## config.mk

```make
export PLATFORM = asap7
export DESIGN_NAME = prog_loader_flat
export DESIGN_NICKNAME = d
export VERILOG_FILES = /design/src/rtl/prog_loader_pkg.sv /design/src/rtl/prog_loader_if.sv /design/src/rtl/prog_loader_cksum.sv /design/src/rtl/prog_loader.sv /design/src/flat_wrapper.sv
export SDC_FILE = /design/constraint.sdc
export NUM_CORES = 1
export LEC_CHECK = 0
export BUFFER_PORTS_ARGS = -buffer_cell BUFx2_ASAP7_75t_R
export CORE_MARGIN = 0.75
export CORE_UTILIZATION = 30
export CORNER = BC
export CTS_BUF_LIST = BUFx8_ASAP7_75t_R
export DETAILED_ROUTE_END_ITERATION = 8
export SLEW_MARGIN = 5
export SYNTH_ARGS = -nofsm -noshare
export SYNTH_HDL_FRONTEND = slang
export SYNTH_HIERARCHICAL = 1
export SYNTH_MINIMUM_KEEP_SIZE = 0
export SYNTH_SLANG_ARGS = --single-unit
```

## constraint.sdc

```tcl
# times in ps, capacitances in fF
create_clock -name Clock -period 270 [get_ports Clock]
set_input_delay 27 -clock Clock [delete_from_list [all_inputs] [get_ports Clock]]
set_output_delay 27 -clock Clock [all_outputs]
set_load 1 [all_outputs]
```

## src/rtl/prog_loader_pkg.sv

```systemverilog
// Shared types and default sizes for the program loader.
// PROG_LOADER_CHECKSUM_EN adds the CHECK state used for trailer verification.
package prog_loader_pkg;

  localparam int ADDR_W_DEF = 5;
  localparam int DATA_W_DEF = 8;
  localparam int CKSUM_W    = 8;

  typedef enum logic [2:0] {
    IDLE    = 3'd0,
    GETLEN  = 3'd1,
    GETBYTE = 3'd2,
    SETADDR = 3'd3,
    WRITE   = 3'd4,
`ifdef PROG_LOADER_CHECKSUM_EN
    CHECK   = 3'd5,
`endif
    DONE    = 3'd6
  } state_e;

endpackage

```

## src/rtl/prog_loader_if.sv

```systemverilog
// Byte-stream, RAM-programming and status signals of the program loader.
// Handshake: a byte moves on a rising Clock edge where InValid=1 and InReady=1; the source holds InData until then.
interface prog_loader_if
  import prog_loader_pkg::*;
#(
  parameter int ADDR_W = ADDR_W_DEF,
  parameter int DATA_W = DATA_W_DEF
);
  logic              Start;
  logic              InValid;
  logic [DATA_W-1:0] InData;
  logic              InReady;
  logic              programEn;
  logic [ADDR_W-1:0] AddrSel;
  logic              Addrload;
  logic              PRload;
  logic [DATA_W-1:0] Din;
  logic              Busy;
  logic              Done;
  logic              Error;

  modport loader (
    input  Start, InValid, InData,
    output InReady, programEn, AddrSel, Addrload, PRload, Din, Busy, Done, Error
  );

  modport host (
    output Start, InValid, InData,
    input  InReady, programEn, AddrSel, Addrload, PRload, Din, Busy, Done, Error
  );
endinterface

```

## src/rtl/prog_loader_cksum.sv

```systemverilog
// Modulo-256 running sum of the data bytes of one load (built only with PROG_LOADER_CHECKSUM_EN).
module prog_loader_cksum
  import prog_loader_pkg::*;
#(
  parameter int DATA_W = DATA_W_DEF
) (
  input  logic               clk_i,
  input  logic               rst_ni,
  input  logic               clr_i,
  input  logic               add_i,
  input  logic [DATA_W-1:0]  data_i,
  output logic [CKSUM_W-1:0] sum_o
);

  logic [CKSUM_W-1:0] sum_q;

  always_ff @(posedge clk_i or negedge rst_ni) begin
    if (!rst_ni) begin
      sum_q <= '0;
    end else if (clr_i) begin
      sum_q <= '0;
    end else if (add_i) begin
      sum_q <= sum_q + CKSUM_W'(data_i);
    end
  end

  assign sum_o = sum_q;

endmodule

```

## src/rtl/prog_loader.sv

```systemverilog
// Streams a length-prefixed byte sequence into program RAM via Addrload/PRload strobes.
// Optional trailer checksum when PROG_LOADER_CHECKSUM_EN is defined.
module prog_loader
  import prog_loader_pkg::*;
#(
  parameter int ADDR_W = ADDR_W_DEF,
  parameter int DATA_W = DATA_W_DEF
) (
  input  logic           Clock,
  input  logic           Reset,
  prog_loader_if.loader  bus,
  output state_e         dbg_state_o
);

  localparam logic [ADDR_W:0] ONE = 1;

  state_e            state_q;
  logic [ADDR_W:0]   cnt_q;
  logic [ADDR_W:0]   len_q;
  logic [ADDR_W:0]   len_d;
  logic [DATA_W-1:0] din_q;
  logic [ADDR_W-1:0] addr_q;
  logic              ready_q;
  logic              active_q;
  logic              addrload_q;
  logic              prload_q;
  logic              done_q;
  logic              xfer;

  assign xfer = bus.InValid && ready_q;

  // Length byte uses its low ADDR_W bits; zero stands for a full RAM.
  always_comb begin
    len_d = {1'b0, bus.InData[ADDR_W-1:0]};
    if (bus.InData[ADDR_W-1:0] == '0) len_d = {1'b1, {ADDR_W{1'b0}}};
  end

`ifdef PROG_LOADER_CHECKSUM_EN
  logic [CKSUM_W-1:0] sum;
  logic               error_q;

  prog_loader_cksum #(.DATA_W(DATA_W)) u_cksum (
    .clk_i  (Clock),
    .rst_ni (Reset),
    .clr_i  ((state_q == GETLEN) && xfer),
    .add_i  ((state_q == GETBYTE) && xfer),
    .data_i (bus.InData),
    .sum_o  (sum)
  );
`endif

  always_ff @(posedge Clock or negedge Reset) begin
    if (!Reset) begin
      state_q    <= IDLE;
      cnt_q      <= '0;
      len_q      <= '0;
      din_q      <= '0;
      addr_q     <= '0;
      ready_q    <= 1'b0;
      active_q   <= 1'b0;
      addrload_q <= 1'b0;
      prload_q   <= 1'b0;
      done_q     <= 1'b0;
`ifdef PROG_LOADER_CHECKSUM_EN
      error_q    <= 1'b0;
`endif
    end else begin
      addrload_q <= 1'b0;
      prload_q   <= 1'b0;
      case (state_q)
        IDLE: if (bus.Start) begin
          state_q  <= GETLEN;
          ready_q  <= 1'b1;
          active_q <= 1'b1;
        end
        GETLEN: if (xfer) begin
          len_q   <= len_d;
          cnt_q   <= '0;
          state_q <= GETBYTE;
        end
        GETBYTE: if (xfer) begin
          din_q      <= bus.InData;
          addr_q     <= cnt_q[ADDR_W-1:0];
          addrload_q <= 1'b1;
          ready_q    <= 1'b0;
          state_q    <= SETADDR;
        end
        SETADDR: begin
          prload_q <= 1'b1;
          state_q  <= WRITE;
        end
        WRITE: if (cnt_q == len_q - ONE) begin
`ifdef PROG_LOADER_CHECKSUM_EN
          ready_q  <= 1'b1;
          state_q  <= CHECK;
`else
          active_q <= 1'b0;
          done_q   <= 1'b1;
          state_q  <= DONE;
`endif
        end else begin
          cnt_q   <= cnt_q + ONE;
          ready_q <= 1'b1;
          state_q <= GETBYTE;
        end
`ifdef PROG_LOADER_CHECKSUM_EN
        // Bytes plus trailer must sum to zero modulo 256.
        CHECK: if (xfer) begin
          error_q  <= (sum + CKSUM_W'(bus.InData)) != '0;
          ready_q  <= 1'b0;
          active_q <= 1'b0;
          done_q   <= 1'b1;
          state_q  <= DONE;
        end
`endif
        DONE: if (!bus.Start) begin
          done_q  <= 1'b0;
`ifdef PROG_LOADER_CHECKSUM_EN
          error_q <= 1'b0;
`endif
          state_q <= IDLE;
        end
        default: state_q <= IDLE;
      endcase
    end
  end

  assign bus.InReady   = ready_q;
  assign bus.programEn = active_q;
  assign bus.Busy      = active_q;
  assign bus.AddrSel   = addr_q;
  assign bus.Addrload  = addrload_q;
  assign bus.PRload    = prload_q;
  assign bus.Din       = din_q;
  assign bus.Done      = done_q;
`ifdef PROG_LOADER_CHECKSUM_EN
  assign bus.Error     = error_q;
`else
  assign bus.Error     = 1'b0;
`endif
  assign dbg_state_o   = state_q;

endmodule

```

## src/flat_wrapper.sv

```systemverilog
// flat-port wrapper written by rule: the top's interface ports become plain ports
module prog_loader_flat import prog_loader_pkg::*;
#(
  parameter int ADDR_W = ADDR_W_DEF,
  parameter int DATA_W = DATA_W_DEF
)
  (Clock, Reset, dbg_state_o, bus_Start, bus_InValid, bus_InData, bus_InReady, bus_programEn, bus_AddrSel, bus_Addrload, bus_PRload, bus_Din, bus_Busy, bus_Done, bus_Error);
  prog_loader_if #(.ADDR_W(ADDR_W), .DATA_W(DATA_W)) bus_i ();
  input  logic Clock;
  input  logic Reset;
  output state_e dbg_state_o;
  input wire logic [$bits(bus_i.Start)-1:0] bus_Start;
  input wire logic [$bits(bus_i.InValid)-1:0] bus_InValid;
  input wire logic [$bits(bus_i.InData)-1:0] bus_InData;
  output wire logic [$bits(bus_i.InReady)-1:0] bus_InReady;
  output wire logic [$bits(bus_i.programEn)-1:0] bus_programEn;
  output wire logic [$bits(bus_i.AddrSel)-1:0] bus_AddrSel;
  output wire logic [$bits(bus_i.Addrload)-1:0] bus_Addrload;
  output wire logic [$bits(bus_i.PRload)-1:0] bus_PRload;
  output wire logic [$bits(bus_i.Din)-1:0] bus_Din;
  output wire logic [$bits(bus_i.Busy)-1:0] bus_Busy;
  output wire logic [$bits(bus_i.Done)-1:0] bus_Done;
  output wire logic [$bits(bus_i.Error)-1:0] bus_Error;
  assign bus_i.Start = bus_Start;
  assign bus_i.InValid = bus_InValid;
  assign bus_i.InData = bus_InData;
  assign bus_InReady = bus_i.InReady;
  assign bus_programEn = bus_i.programEn;
  assign bus_AddrSel = bus_i.AddrSel;
  assign bus_Addrload = bus_i.Addrload;
  assign bus_PRload = bus_i.PRload;
  assign bus_Din = bus_i.Din;
  assign bus_Busy = bus_i.Busy;
  assign bus_Done = bus_i.Done;
  assign bus_Error = bus_i.Error;
  prog_loader #(.ADDR_W(ADDR_W), .DATA_W(DATA_W)) u_core (.Clock(Clock), .Reset(Reset), .bus(bus_i), .dbg_state_o(dbg_state_o));
endmodule
```

## asap7_excerpts/config.mk

```make
# From asap7/config.mk (excerpt)
# The design's config.mk overrides what is set with ?=.
export DONT_USE_CELLS          = *x1p*_ASAP7* *xp*_ASAP7*
export DONT_USE_CELLS          += SDF* ICG*
export MIN_ROUTING_LAYER       ?= M2
export MIN_CLK_ROUTING_LAYER   ?= M4
export MAX_ROUTING_LAYER       ?= M7
```

## asap7_excerpts/tech.lef

```lef
# From asap7/lef/asap7_tech_1x_201209.lef (excerpt)
LAYER M2
  TYPE ROUTING ;
  DIRECTION HORIZONTAL ;
  WIDTH 0.018 ;
  PITCH 0.045 0.036 ;
END M2
LAYER M3
  TYPE ROUTING ;
  DIRECTION VERTICAL ;
  PITCH 0.036 ;
  WIDTH 0.018 ;
END M3
LAYER M4
  TYPE ROUTING ;
  DIRECTION HORIZONTAL ;
  PITCH 0.048 ;
  WIDTH 0.024 ;
END M4
LAYER M5
  TYPE ROUTING ;
  DIRECTION VERTICAL ;
  PITCH 0.048 ;
  WIDTH 0.024 ;
END M5
LAYER M6
  TYPE ROUTING ;
  DIRECTION HORIZONTAL ;
  PITCH 0.064 ;
  WIDTH 0.032 ;
END M6
LAYER M7
  TYPE ROUTING ;
  DIRECTION VERTICAL ;
  PITCH 0.064 ;
  WIDTH 0.032 ;
  TYPE ROUTING ;
  DIRECTION VERTICAL ;
END M7
# From asap7/lef/asap7sc7p5t_28_R_1x_220121a.lef (excerpt)
SITE asap7sc7p5t
  CLASS CORE ;
  SIZE 0.054 BY 0.270 ;
END asap7sc7p5t
```

## asap7_excerpts/setRC.tcl

```tcl
# From asap7/setRC.tcl (excerpt)
# kohm/um and fF/um, for estimates until the routed wires are extracted.
set_layer_rc -layer M2 -resistance 4.62311E-02 -capacitance 1.84542E-01
set_layer_rc -layer M3 -resistance 3.63251E-02 -capacitance 1.53955E-01
set_layer_rc -layer M4 -resistance 2.03083E-02 -capacitance 1.89434E-01
set_layer_rc -layer M5 -resistance 1.93005E-02 -capacitance 1.71593E-01
set_layer_rc -layer M6 -resistance 1.18619E-02 -capacitance 1.76146E-01
set_layer_rc -layer M7 -resistance 1.25311E-02 -capacitance 1.47030E-01
set_wire_rc -signal -resistance 3.23151E-02 -capacitance 1.73323E-01
set_wire_rc -clock -resistance 5.13971E-02 -capacitance 1.44549E-01
```

## asap7_excerpts/cells.lib

```liberty
/* An excerpt, not the whole library; the values are those that the flow read. It holds, for a
   selection of cell families, the type with the most instances after synthesis of the first run.
   Some cells of the worst setup path after synthesis of the first run are included. Some of that
   path's arcs have their delay table, with only the index points near the path's slews and loads.
   Of an arc's conditions, only those that set its delay on the path are kept. Further tables are
   examples, with their first few index points only. All files have the units and conditions of the
   first. Other cells, attributes and tables are omitted. */
/* asap7/lib/NLDM/asap7sc7p5t_AO_RVT_FF_nldm_211120.lib.gz */
library (asap7sc7p5t_AO_RVT_FF_nldm_211120) {
  delay_model : table_lookup;
  capacitive_load_unit (1,ff);
  leakage_power_unit : "1pW";
  time_unit : "1ps";
  voltage_unit : "1V";
  input_threshold_pct_fall : 50;
  input_threshold_pct_rise : 50;
  nom_temperature : 0;
  nom_voltage : 0.77;
  output_threshold_pct_fall : 50;
  output_threshold_pct_rise : 50;
  slew_lower_threshold_pct_fall : 10;
  slew_lower_threshold_pct_rise : 10;
  slew_upper_threshold_pct_fall : 90;
  slew_upper_threshold_pct_rise : 90;
  operating_conditions (PVT_0P77V_0C) {
    process : 1;
    temperature : 0;
    voltage : 0.77;
  }
  lu_table_template (delay_template_7x7_x1) {
    variable_1 : input_net_transition;
    variable_2 : total_output_net_capacitance;
  }
  cell (AO21x1_ASAP7_75t_R) {
    area : 0.08748;
    leakage_power () {
      value : 82.0151;
    }
    pin (Y) {
      direction : output;
      function : "(A1 * A2) + (B)";
    }
    pin (A1) {
      direction : input;
      capacitance : 0.620008;
    }
    pin (A2) {
      direction : input;
      capacitance : 0.634173;
    }
    pin (B) {
      direction : input;
      capacitance : 0.634463;
    }
  }
  cell (AO22x2_ASAP7_75t_R) {
    area : 0.1458;
    pin (Y) {
      direction : output;
      function : "(A1 * A2) + (B1 * B2)";
      timing () {
        related_pin : "B1";
        timing_sense : positive_unate;
        timing_type : combinational;
        when : "(!A1 * A2 * B2)";
        cell_fall (delay_template_7x7_x1) {
          index_1 ("20, 40");
          index_2 ("1.44, 2.88");
          values ( \
            "23.4499, 25.9572", \
            "28.9483, 31.5174" \
          );
        }
      }
    }
    pin (A1) {
      direction : input;
      capacitance : 0.572704;
    }
    pin (A2) {
      direction : input;
      capacitance : 0.622443;
    }
    pin (B1) {
      direction : input;
      capacitance : 0.609381;
    }
    pin (B2) {
      direction : input;
      capacitance : 0.648766;
    }
  }
  cell (AOI211x1_ASAP7_75t_R) {
    area : 0.17496;
    pin (Y) {
      direction : output;
      function : "(!A1 * !B * !C) + (!A2 * !B * !C)";
      timing () {
        related_pin : "A1";
        timing_sense : negative_unate;
        timing_type : combinational;
        cell_fall (delay_template_7x7_x1) {
          index_1 ("20, 40");
          index_2 ("2.88, 5.76, 11.52");
          values ( \
            "22.98, 34.6337, 57.7447", \
            "26.8467, 38.7082, 61.7836" \
          );
        }
      }
    }
    pin (A1) {
      direction : input;
      capacitance : 0.91577;
    }
    pin (A2) {
      direction : input;
      capacitance : 0.997;
    }
    pin (B) {
      direction : input;
      capacitance : 0.975073;
    }
    pin (C) {
      direction : input;
      capacitance : 1.05968;
    }
  }
}
/* asap7/lib/NLDM/asap7sc7p5t_INVBUF_RVT_FF_nldm_220122.lib.gz */
library (asap7sc7p5t_INVBUF_RVT_FF_nldm_211120) {
  power_lut_template (power_template_7x7_x1) {
    variable_1 : input_transition_time;
    variable_2 : total_output_net_capacitance;
  }
  cell (INVx1_ASAP7_75t_R) {
    area : 0.04374;
    leakage_power () {
      value : 32.6162;
    }
    pin (Y) {
      direction : output;
      function : "!A";
      internal_power () {
        related_pin : "A";
        rise_power (power_template_7x7_x1) {
          index_1 ("5, 10, 20");
          index_2 ("0.72, 1.44");
          values ( \
            "0.156114, 0.160783", \
            "0.150311, 0.153121", \
            "0.152338, 0.153436" \
          );
        }
      }
    }
    pin (A) {
      direction : input;
      capacitance : 0.683716;
    }
  }
}
/* asap7/lib/NLDM/asap7sc7p5t_SIMPLE_RVT_FF_nldm_211120.lib.gz */
library (asap7sc7p5t_SIMPLE_RVT_FF_nldm_250407) {
  lu_table_template (delay_template_7x7) {
    variable_1 : input_net_transition;
    variable_2 : total_output_net_capacitance;
  }
  cell (AND4x2_ASAP7_75t_R) {
    area : 0.11664;
    pin (Y) {
      direction : output;
      function : "(A * B * C * D)";
      timing () {
        related_pin : "A";
        timing_sense : positive_unate;
        timing_type : combinational;
        cell_rise (delay_template_7x7) {
          index_1 ("10, 20, 40");
          index_2 ("2.88, 5.76");
          values ( \
            "28.2908, 33.6164", \
            "30.9214, 36.2378", \
            "35.8135, 41.1713" \
          );
        }
      }
    }
    pin (A) {
      direction : input;
      capacitance : 0.656848;
    }
    pin (B) {
      direction : input;
      capacitance : 0.613642;
    }
    pin (C) {
      direction : input;
      capacitance : 0.611367;
    }
    pin (D) {
      direction : input;
      capacitance : 0.629098;
    }
  }
  cell (OR4x1_ASAP7_75t_R) {
    area : 0.10206;
    pin (Y) {
      direction : output;
      function : "(A) + (B) + (C) + (D)";
      timing () {
        related_pin : "B";
        timing_sense : positive_unate;
        timing_type : combinational;
        cell_fall (delay_template_7x7) {
          index_1 ("40, 80");
          index_2 ("1.44, 2.88, 5.76");
          values ( \
            "33.656, 38.4304, 46.4657", \
            "39.7957, 44.6894, 52.8877" \
          );
        }
      }
    }
    pin (A) {
      direction : input;
      capacitance : 0.65693;
    }
    pin (B) {
      direction : input;
      capacitance : 0.613645;
    }
    pin (C) {
      direction : input;
      capacitance : 0.612334;
    }
    pin (D) {
      direction : input;
      capacitance : 0.630443;
    }
  }
  cell (XNOR2x1_ASAP7_75t_R) {
    area : 0.17496;
    pin (Y) {
      direction : output;
      function : "(A * B) + (!A * !B)";
      timing () {
        related_pin : "B";
        timing_sense : positive_unate;
        timing_type : combinational;
        when : "A";
        cell_rise (delay_template_7x7) {
          index_1 ("10, 20");
          index_2 ("1.44, 2.88, 5.76");
          values ( \
            "16.6891, 19.1478, 23.4367", \
            "18.4264, 20.9045, 25.2026" \
          );
        }
      }
    }
    pin (A) {
      direction : input;
      capacitance : 1.68122;
    }
    pin (B) {
      direction : input;
      capacitance : 1.69924;
    }
  }
}
/* asap7/lib/NLDM/asap7sc7p5t_SEQ_RVT_FF_nldm_220123.lib */
library (asap7sc7p5t_SEQ_RVT_FF_nldm_220123) {
  lu_table_template (delay_template_7x7) {
    variable_1 : input_net_transition;
    variable_2 : total_output_net_capacitance;
  }
  power_lut_template (passive_power_template_7x1) {
    variable_1 : input_transition_time;
  }
  cell (DFFASRHQNx1_ASAP7_75t_R) {
    area : 0.37908;
    leakage_power () {
      value : 190.671;
    }
    pin (QN) {
      direction : output;
      function : "IQN";
      timing () {
        related_pin : "CLK";
        timing_sense : non_unate;
        timing_type : rising_edge;
        cell_rise (delay_template_7x7) {
          index_1 ("5, 10");
          index_2 ("2.88, 5.76");
          values ( \
            "46.3054, 55.9834", \
            "47.8334, 57.5094" \
          );
        }
      }
    }
    pin (CLK) {
      direction : input;
      capacitance : 0.503152;
      internal_power () {
        when : "(!D * !RESETN * !SETN * !QN)";
        rise_power (passive_power_template_7x1) {
          index_1 ("5, 10");
          values ( \
            "0.3345, 0.32966" \
          );
        }
      }
    }
    pin (D) {
      direction : input;
      capacitance : 0.623429;
    }
    pin (RESETN) {
      direction : input;
      capacitance : 0.802909;
    }
    pin (SETN) {
      direction : input;
      capacitance : 1.16446;
    }
    ff (IQN,IQNN) {
      clear : "!SETN";
      clocked_on : "CLK";
      next_state : "!D";
      preset : "!RESETN";
    }
  }
}
```

# The excerpt's cells in the synthesized netlist of the first run
synth_cell_usage:
  columns: ["cell", "count", "total_area_um2"]
  rows:
  - ["INVx1", 34, 1.487]
  - ["DFFASRHQNx1", 33, 12.510]
  - ["AO21x1", 16, 1.400]
  - ["OR4x1", 4, 0.408]
  - ["AOI211x1", 1, 0.175]
  - ["XNOR2x1", 1, 0.175]
  - ["AO22x2", 1, 0.146]
  - ["AND4x2", 1, 0.117]
  - ["types not in the excerpt (26)", 110, 11.649]
  - ["all cells", 201, 28.066]

# Worst setup path after synthesis of the first run, arc by arc
# Ideal clock, no wire load.
synth_path_start:
  kind: "register to register"
  launch_clock_arrival_ps: 0.0
synth_arcs:
  columns: ["cell", "arc", "edge_in_out", "in_slew_ps", "fanout", "load_fF", "cell_delay_ps"]
  rows:
  - ["DFFASRHQNx1", "CLK->QN", "rise->rise", 0.0, 6, 4.78, 51.2]
  - ["AND4x2", "A->Y", "rise->rise", 38.2, 3, 3.73, 37.0]
  - ["XNOR2x1", "B->Y", "rise->rise", 19.5, 2, 1.89, 19.1]
  - ["AOI211x1", "A1->Y", "rise->fall", 24.6, 9, 7.19, 41.3]
  - ["OR4x1", "B->Y", "fall->fall", 73.7, 4, 2.93, 43.8]
  - ["AO22x2", "B1->Y", "fall->fall", 22.2, 1, 0.62, 22.6]
synth_capture:
  t_arrival_ps: 215.0
  required_ps: 264.7
  setup_slack_ps: 49.7

==> results of run 1 <==
## Yosys cell counts (all sizes together) (3+ instances only)
library cell   n  area, um^2
AND4           4       0.423
OA211          8       0.933
NOR2          10       0.875
NAND2         10       0.875
OR2            5       0.437
OAI21          4       0.467
BUF           10       0.744
OR4            4       0.408
XOR2           3       0.481
OA21          10        1.02
INV           34        1.49
DFFASRHQN     33        12.5
AO21          16        1.40
AND2          12        1.05
AND3           4       0.350
OR3            7       0.612
XNOR2          6       0.977
AO32           4       0.467
## critical path: cells and delay by family, from the launching register on
kind | cells | cell delay [ps]
AO/OA/AOI/OAI | 2 | 64
XOR/XNOR | 1 | 32
flip-flops | 1 | 55
AND/OR/NAND/NOR | 2 | 75
## per-layer routing
metal | share of wire, % | vias to the layer above | wire length, um
M1 | - | 766 | -
M2 | 44 | 1131 | 227
M3 | 47 | 82 | 241
M4 | 5.8 | 22 | 30
M5 | 2.9 | 2 | 15
M6 | 0 | 0 | 0
M7 | 0 | - | 0
## logic make-up (layout without fill, tap and decap cells)
family | Yosys count | count (layout) | synth area share, %
AO/OA/AOI/OAI | 51 | 51 | 21.1
other | 2 | 34 | 0.312
buffers and inverters | 44 | 78 | 7.95
XOR/XNOR | 9 | 9 | 5.19
flip-flops | 33 | 33 | 44.6
AND/OR/NAND/NOR | 62 | 62 | 20.9
## stage by stage
stage                     area [um^2]  power, mW  worst slack, ps  instances
final                            34.6       1.01             37.5        337
after CTS                        34.6       1.02             40.0        337
after global routing             34.6       1.05             32.8        337
after floorplan                  29.5      0.743             49.7        233
after detailed placement         33.4      0.845             42.1        329
after global placement           33.4      0.841             44.0        329
## cell usage in the layout (no fill, tap or decap), types with 2 or more instances in the layout
cell type     n
OR5x1         2
AND2x2       12
AO221x1       2
AO21x1       16
BUFx3         3
NOR2x1       10
OA21x2       10
OR2x2         5
XOR2x2        3
OA31x2        2
DFFASRHQNx1  33
TIEHIx1      33
INVx1        35
OR3x1         7
OR4x1         4
BUFx8         6
NAND3x1       2
AND3x1        4
OAI21x1       4
AND4x1        3
XNOR2x2       5
BUFx2        33
AO32x1        4
NAND2x1      10
OA211x2       8
## registers in the layout, indices dropped and copies added, names as in the netlist
register,flops
u_core/bus.Addrload,1
u_core/bus.Busy,1
u_core/bus.InReady,1
u_core/bus.Done,1
u_core/bus.AddrSel,5
u_core/len_q,6
u_core/bus.PRload,1
u_core/cnt_q,6
u_core/dbg_state_o,3
u_core/bus.Din,8
## power groups by stage
stage / Sequential (mW) / Clock (mW) / Combinational (mW)
after detailed placement: 0.353 / 0 / 0.491
final: 0.349 / 0.171 / 0.493
after CTS: 0.350 / 0.173 / 0.494
after global routing: 0.357 / 0.178 / 0.518
after global placement: 0.353 / 0 / 0.488
after floorplan: 0.328 / 0 / 0.414
## worst paths after layout
path	endpoint	cells after the start	slack (ps)	start
max in group asynchronous	u_core/dbg_state_o[2]	1	239	Reset
worst min-delay path	u_core/bus.Din[5]	2	4	bus_InData[5]
min in group asynchronous	u_core/bus.Din[4]	1	8	Reset
worst min register to register	u_core/bus.Done	1	40	u_core/bus.Done
worst max register to register	u_core/bus.InReady	5	38	u_core/cnt_q[3]
worst max-delay path	u_core/bus.InReady	5	38	u_core/cnt_q[3]
## layout make-up
class                   instances  area (um^2)  area share (%)
clock buffers                   6         1.05            3.03
clock inverters                 2        0.117           0.337
inverters                      34         1.49            4.30
multi-input cells             122         13.2            38.3
flip-flops and latches         33         12.5            36.2
well taps                      70         2.04            5.90
tie cells                      34         1.49            4.30
repair buffers                 36         2.67            7.71
==> results.ini, run 1 <==
[timing]
finalHoldViolCount = 0
fin_crit_sh_pct = 86.1
max_freq_mhz = 4300
holdWs_ps = 3.64
final.setup.tns_ps = 0
rsz0062_at_grt = false
relSlewSlack_pct = 66.0
worst_pin_slew_ps = 109
skew_ps = 1.51
fin_crit_ps = 232
setup_viol = 0
drv_slew = 0

[grt]
overflow = 0
grt_pass1_vias = 1915
m2_usage_pct = 11.9
grt_max_degree = 34
grt_use_total_pct = 5.31
use_m3_pct = 10.3
m4_usage_pct = 2.02
grt_busiest_layer = M2
grt_pass1_wl_um = 855

[pwr]
ir_worst_vdd_mv = 5.08
switching_share_pct = 37.8
switchingPower_mw = 0.382
power_density_nw_per_um2 = 29300
p_seq_share_pct = 34.5
clkPwrFrac_pct = 16.9
comb_power_share_pct = 48.6
internal_power_mw = 0.630
power_leakage_nw = 16.9

[cts]
hold_buffers = 0
cts_setup_buffers = 0
numCtsBuffers = 5
root_buffer = BUFx8
clockBufferDepth = 2
cts.clk_slew.worst_paths_ps = 11
cts_sinks = 33
clk_latency_ps = 36
htree_num_levels = 2
cts_tree = done
cts_resized = 0

[cells_and_area]
fillerInstances = 467
fin_util_pct = 37.9
diodes = 0
drive_gt1_share_pct = 34.5
syn_to_final_growth_pct = 23.3
layout.nets = 278

[outcome]
outcome = complete, no violations

[critical_path]
arrival_ps = 264
crit_required_ps = 301
crit_type = reg2reg
cp_cell_sequence = XNOR2x2 -> OR4x1 -> AO32x1 -> OR4x1 -> AO22x2
crit_path_frequent_cell = OR4x1
crit_path_max_fanout = 8
slowest_stage = DFFASRHQNx1
cpPeakStageDelay_ps = 55
start_kind = flop
cp-end-kind = flop

[die]
dieArea_um2 = 125
initial_core_util_pct = 30.7
core_um2 = 91.3
die_h_um = 11.2
num_rows = 35
die_w_um = 11.2
ioPinCount = 35

[placement]
place_hpwl_um = 373
gp_congestion = 0.573
io_buffers = 33

[detailed_routing]
wl_per_cell_um = 1.53
drt_iter0_markers = 33
drt-total-wl_um = 515
drtAntennaViolNets = 0
vias = 2003
drc = 0
first_pass_iters = 6
vias_per_cell = 5.94

[synth]
seq_area_frac_synth_pct = 44.6
synth_warnings = 33
synth_area_um2 = 28.1
synth_cells = 201
ys_ff_latch = 33
synthFlopType = DFFASRHQNx1
synth_cell_types = 34
ys_async_sr_fraction_pct = 100
syn_avg_cell_area_um2 = 0.140

[job]
cap_violations = 0

[min_path]
hp-class = in2reg

Power figures use the tool's default switching activity.
==> run 2, diff against run 1 <==
--- a/config.mk
+++ b/config.mk
@@ -9,7 +9,7 @@
 export CORE_MARGIN = 0.75
 export CORE_UTILIZATION = 30
 export CORNER = BC
-export CTS_BUF_LIST = BUFx8_ASAP7_75t_R
+export CTS_BUF_LIST = BUFx4_ASAP7_75t_R
 export DETAILED_ROUTE_END_ITERATION = 8
 export SLEW_MARGIN = 5
 export SYNTH_ARGS = -nofsm -noshare
==> results.ini, run 2 (synthesis gave the netlist of run 1 again) <==
[cells_and_area]
multi_input_area_um2 = 13.2  ; unchanged
drive_gt1_share_pct = 36.7  ; +2.3 points
seqCellArea_um2 = 12.5  ; unchanged
fillerInstances = 471  ; +0.86%
layout.nets = 286  ; +2.9%
syn_to_final_growth_pct = 23.8
final_common_cell = BUFx2
largest_register_ffs = 8  ; unchanged
diodes = 0  ; unchanged
final_cell_mix = BUFx2 (41), INVx1 (34), DFFASRHQNx1 (33), TIEHIx1 (33), AO21x1 (16)

[detailed_routing]
drc = 0  ; unchanged
drt_iter0_markers = 25  ; -24%
drtAntennaViolNets = 0  ; unchanged
first_pass_iters = 5  ; -1
drt-total-wl_um = 525  ; +1.9%
vias = 2057  ; +2.7%
vias_per_cell = 5.96  ; +0.31%
wl_per_cell_um = 1.52  ; -0.42%

[timing]
relSlewSlack_pct = 66.0  ; about the same
setup_viol = 0  ; unchanged
skew_ps = 2.01  ; +0.500 ps
fin_crit_ps = 233  ; +1.02 ps
fin_crit_sh_pct = 86.5  ; +0.38 points
worst_pin_slew_ps = 109  ; -0.0962 ps
holdWs_ps = 1.57  ; -2.07 ps
rsz0062_at_grt = false
final.setup.tns_ps = 0  ; unchanged
max_freq_mhz = 4280  ; -0.43%
finalHoldViolCount = 0  ; unchanged
drv_slew = 0  ; unchanged

[die]
ioPinCount = 35  ; unchanged
dieArea_um2 = 125  ; unchanged
core_um2 = 91.3  ; unchanged
die_w_um = 11.2  ; unchanged
initial_core_util_pct = 30.7  ; unchanged
num_rows = 35  ; unchanged
die_h_um = 11.2  ; unchanged

[critical_path]
cp_cell_sequence = XNOR2x2 -> OR4x1 -> AO32x1 -> OR4x1 -> AO22x2
crit_path_max_fanout = 8  ; unchanged
crit_type = reg2reg
r2r-start = u_core/cnt_q[3]
crit_required_ps = 307  ; +6 ps
cpPeakStageDelay_ps = 57  ; about the same
crit_path_frequent_cell = OR4x1
r2r-end = u_core/bus.InReady
cpLargestDelayFamily = simple AND/OR/NAND/NOR gates
arrival_ps = 271  ; +7 ps
critical_path_buf_inv_count = 0  ; unchanged
start_kind = flop
rrSetupSlack_ps = 37  ; about the same
worst-r2r-cell-count = 5  ; unchanged
slowest_stage = DFFASRHQNx1
cp-end-kind = flop

[pwr]
switching_share_pct = 39.4  ; +1.6 points
power_density_nw_per_um2 = 27700  ; -5.2%
power_leakage_nw = 16.8  ; -0.55%
comb_power_share_pct = 51.3  ; +2.7 points
ir_worst_vdd_mv = 4.50  ; -11%
switchingPower_mw = 0.380  ; -0.73%
internal_power_mw = 0.584  ; -7.3%
clkPwrFrac_pct = 12.6  ; -4.3 points
p_seq_share_pct = 36.1  ; +1.6 points

[grt]
overflow = 0  ; unchanged
grt_use_total_pct = 5.43  ; +0.12 points
m2_usage_pct = 11.8  ; -0.18 points
grt_pass1_vias = 1959  ; +2.3%
grt_pass1_wl_um = 870  ; +1.8%
grt_busiest_layer = M2
grt_max_degree = 34  ; unchanged
m4_usage_pct = 1.95  ; -0.065 points
use_m3_pct = 10.9  ; +0.55 points

[cts]
root_buffer = BUFx4
htree_num_levels = 2  ; unchanged
clockBufferDepth = 2  ; unchanged
cts_sinks = 33  ; unchanged
clk_latency_ps = 41  ; +5 ps
cts_tree = done
cts.clk_slew.worst_paths_ps = 16  ; +5 ps
numCtsBuffers = 5  ; unchanged

[placement]
gp_congestion = 0.573  ; unchanged
place_hpwl_um = 373  ; unchanged
io_buffers = 33  ; unchanged

[outcome]
outcome = complete, no violations

[job]
cap_violations = 0  ; unchanged

[min_path]
hp-class = in2async

[run 2: power by group through the flow]
| stage | Sequential, mW | Combinational (mW) | Clock, mW |
|---|---|---|---|
| floorplan | 0.328 | 0.414 | 0 |
| global placement | 0.353 | 0.488 | 0 |
| detailed placement | 0.353 | 0.491 | 0 |
| CTS | 0.349 | 0.496 | 0.123 |
| global route | 0.355 | 0.521 | 0.129 |
| finish | 0.348 | 0.495 | 0.121 |
[run 2: area by class of cell]
| class | instances | share of cell area (%) |
|---|---|---|
| multi-input cells | 122 | 38.1 |
| flip-flops and latches | 33 | 36.0 |
| repair buffers | 44 | 9.35 |
| well taps | 70 | 5.87 |
| inverters | 34 | 4.28 |
| tie cells | 34 | 4.28 |
| clock buffers | 6 | 1.76 |
| clock inverters | 2 | 0.378 |
[run 2: worst max path at each step]
stage | from | endpoint | slack [ps] | cells past startpoint
global placement | u_core/cnt_q[3] | u_core/bus.InReady | 44 | 5
finish | u_core/cnt_q[3] | u_core/bus.InReady | 37 | 5
floorplan | u_core/len_q[0] | u_core/bus.InReady | 50 | 5
CTS | u_core/cnt_q[3] | u_core/bus.InReady | 39 | 5
detailed placement | u_core/cnt_q[3] | u_core/bus.InReady | 42 | 5
global route | u_core/cnt_q[3] | u_core/bus.InReady | 33 | 5
[run 2: repair_timing]
item                                   CTS  global route
setup buffers                            0             0
resized for setup                        0             0
endpoints found under the hold margin    9             0
hold buffers                             8             0
[run 2: metal layers]
| metal | wire length (um) | part of all wire [%] |
|---|---|---|
| M6 | 0 | 0 |
| M4 | 34 | 6.5 |
| M7 | 0 | 0 |
| M3 | 252 | 48 |
| M2 | 221 | 42 |
| M5 | 16 | 3.0 |
[run 2: per-stage QoR]
step / area [um^2] / utilization (%) / power (mW) / std cells / setup WS [ps]
after detailed placement: 33.4 / 36.6 / 0.845 / 329 / 42.1
after floorplan: 29.5 / - / 0.743 / 233 / 49.7
final: 34.8 / 38.1 / 0.964 / 345 / 36.5
after global routing: 34.8 / 38.1 / 1.00 / 345 / 32.9
after global placement: 33.4 / 36.6 / 0.841 / 329 / 44.0
after CTS: 34.8 / 38.1 / 0.969 / 345 / 39.3
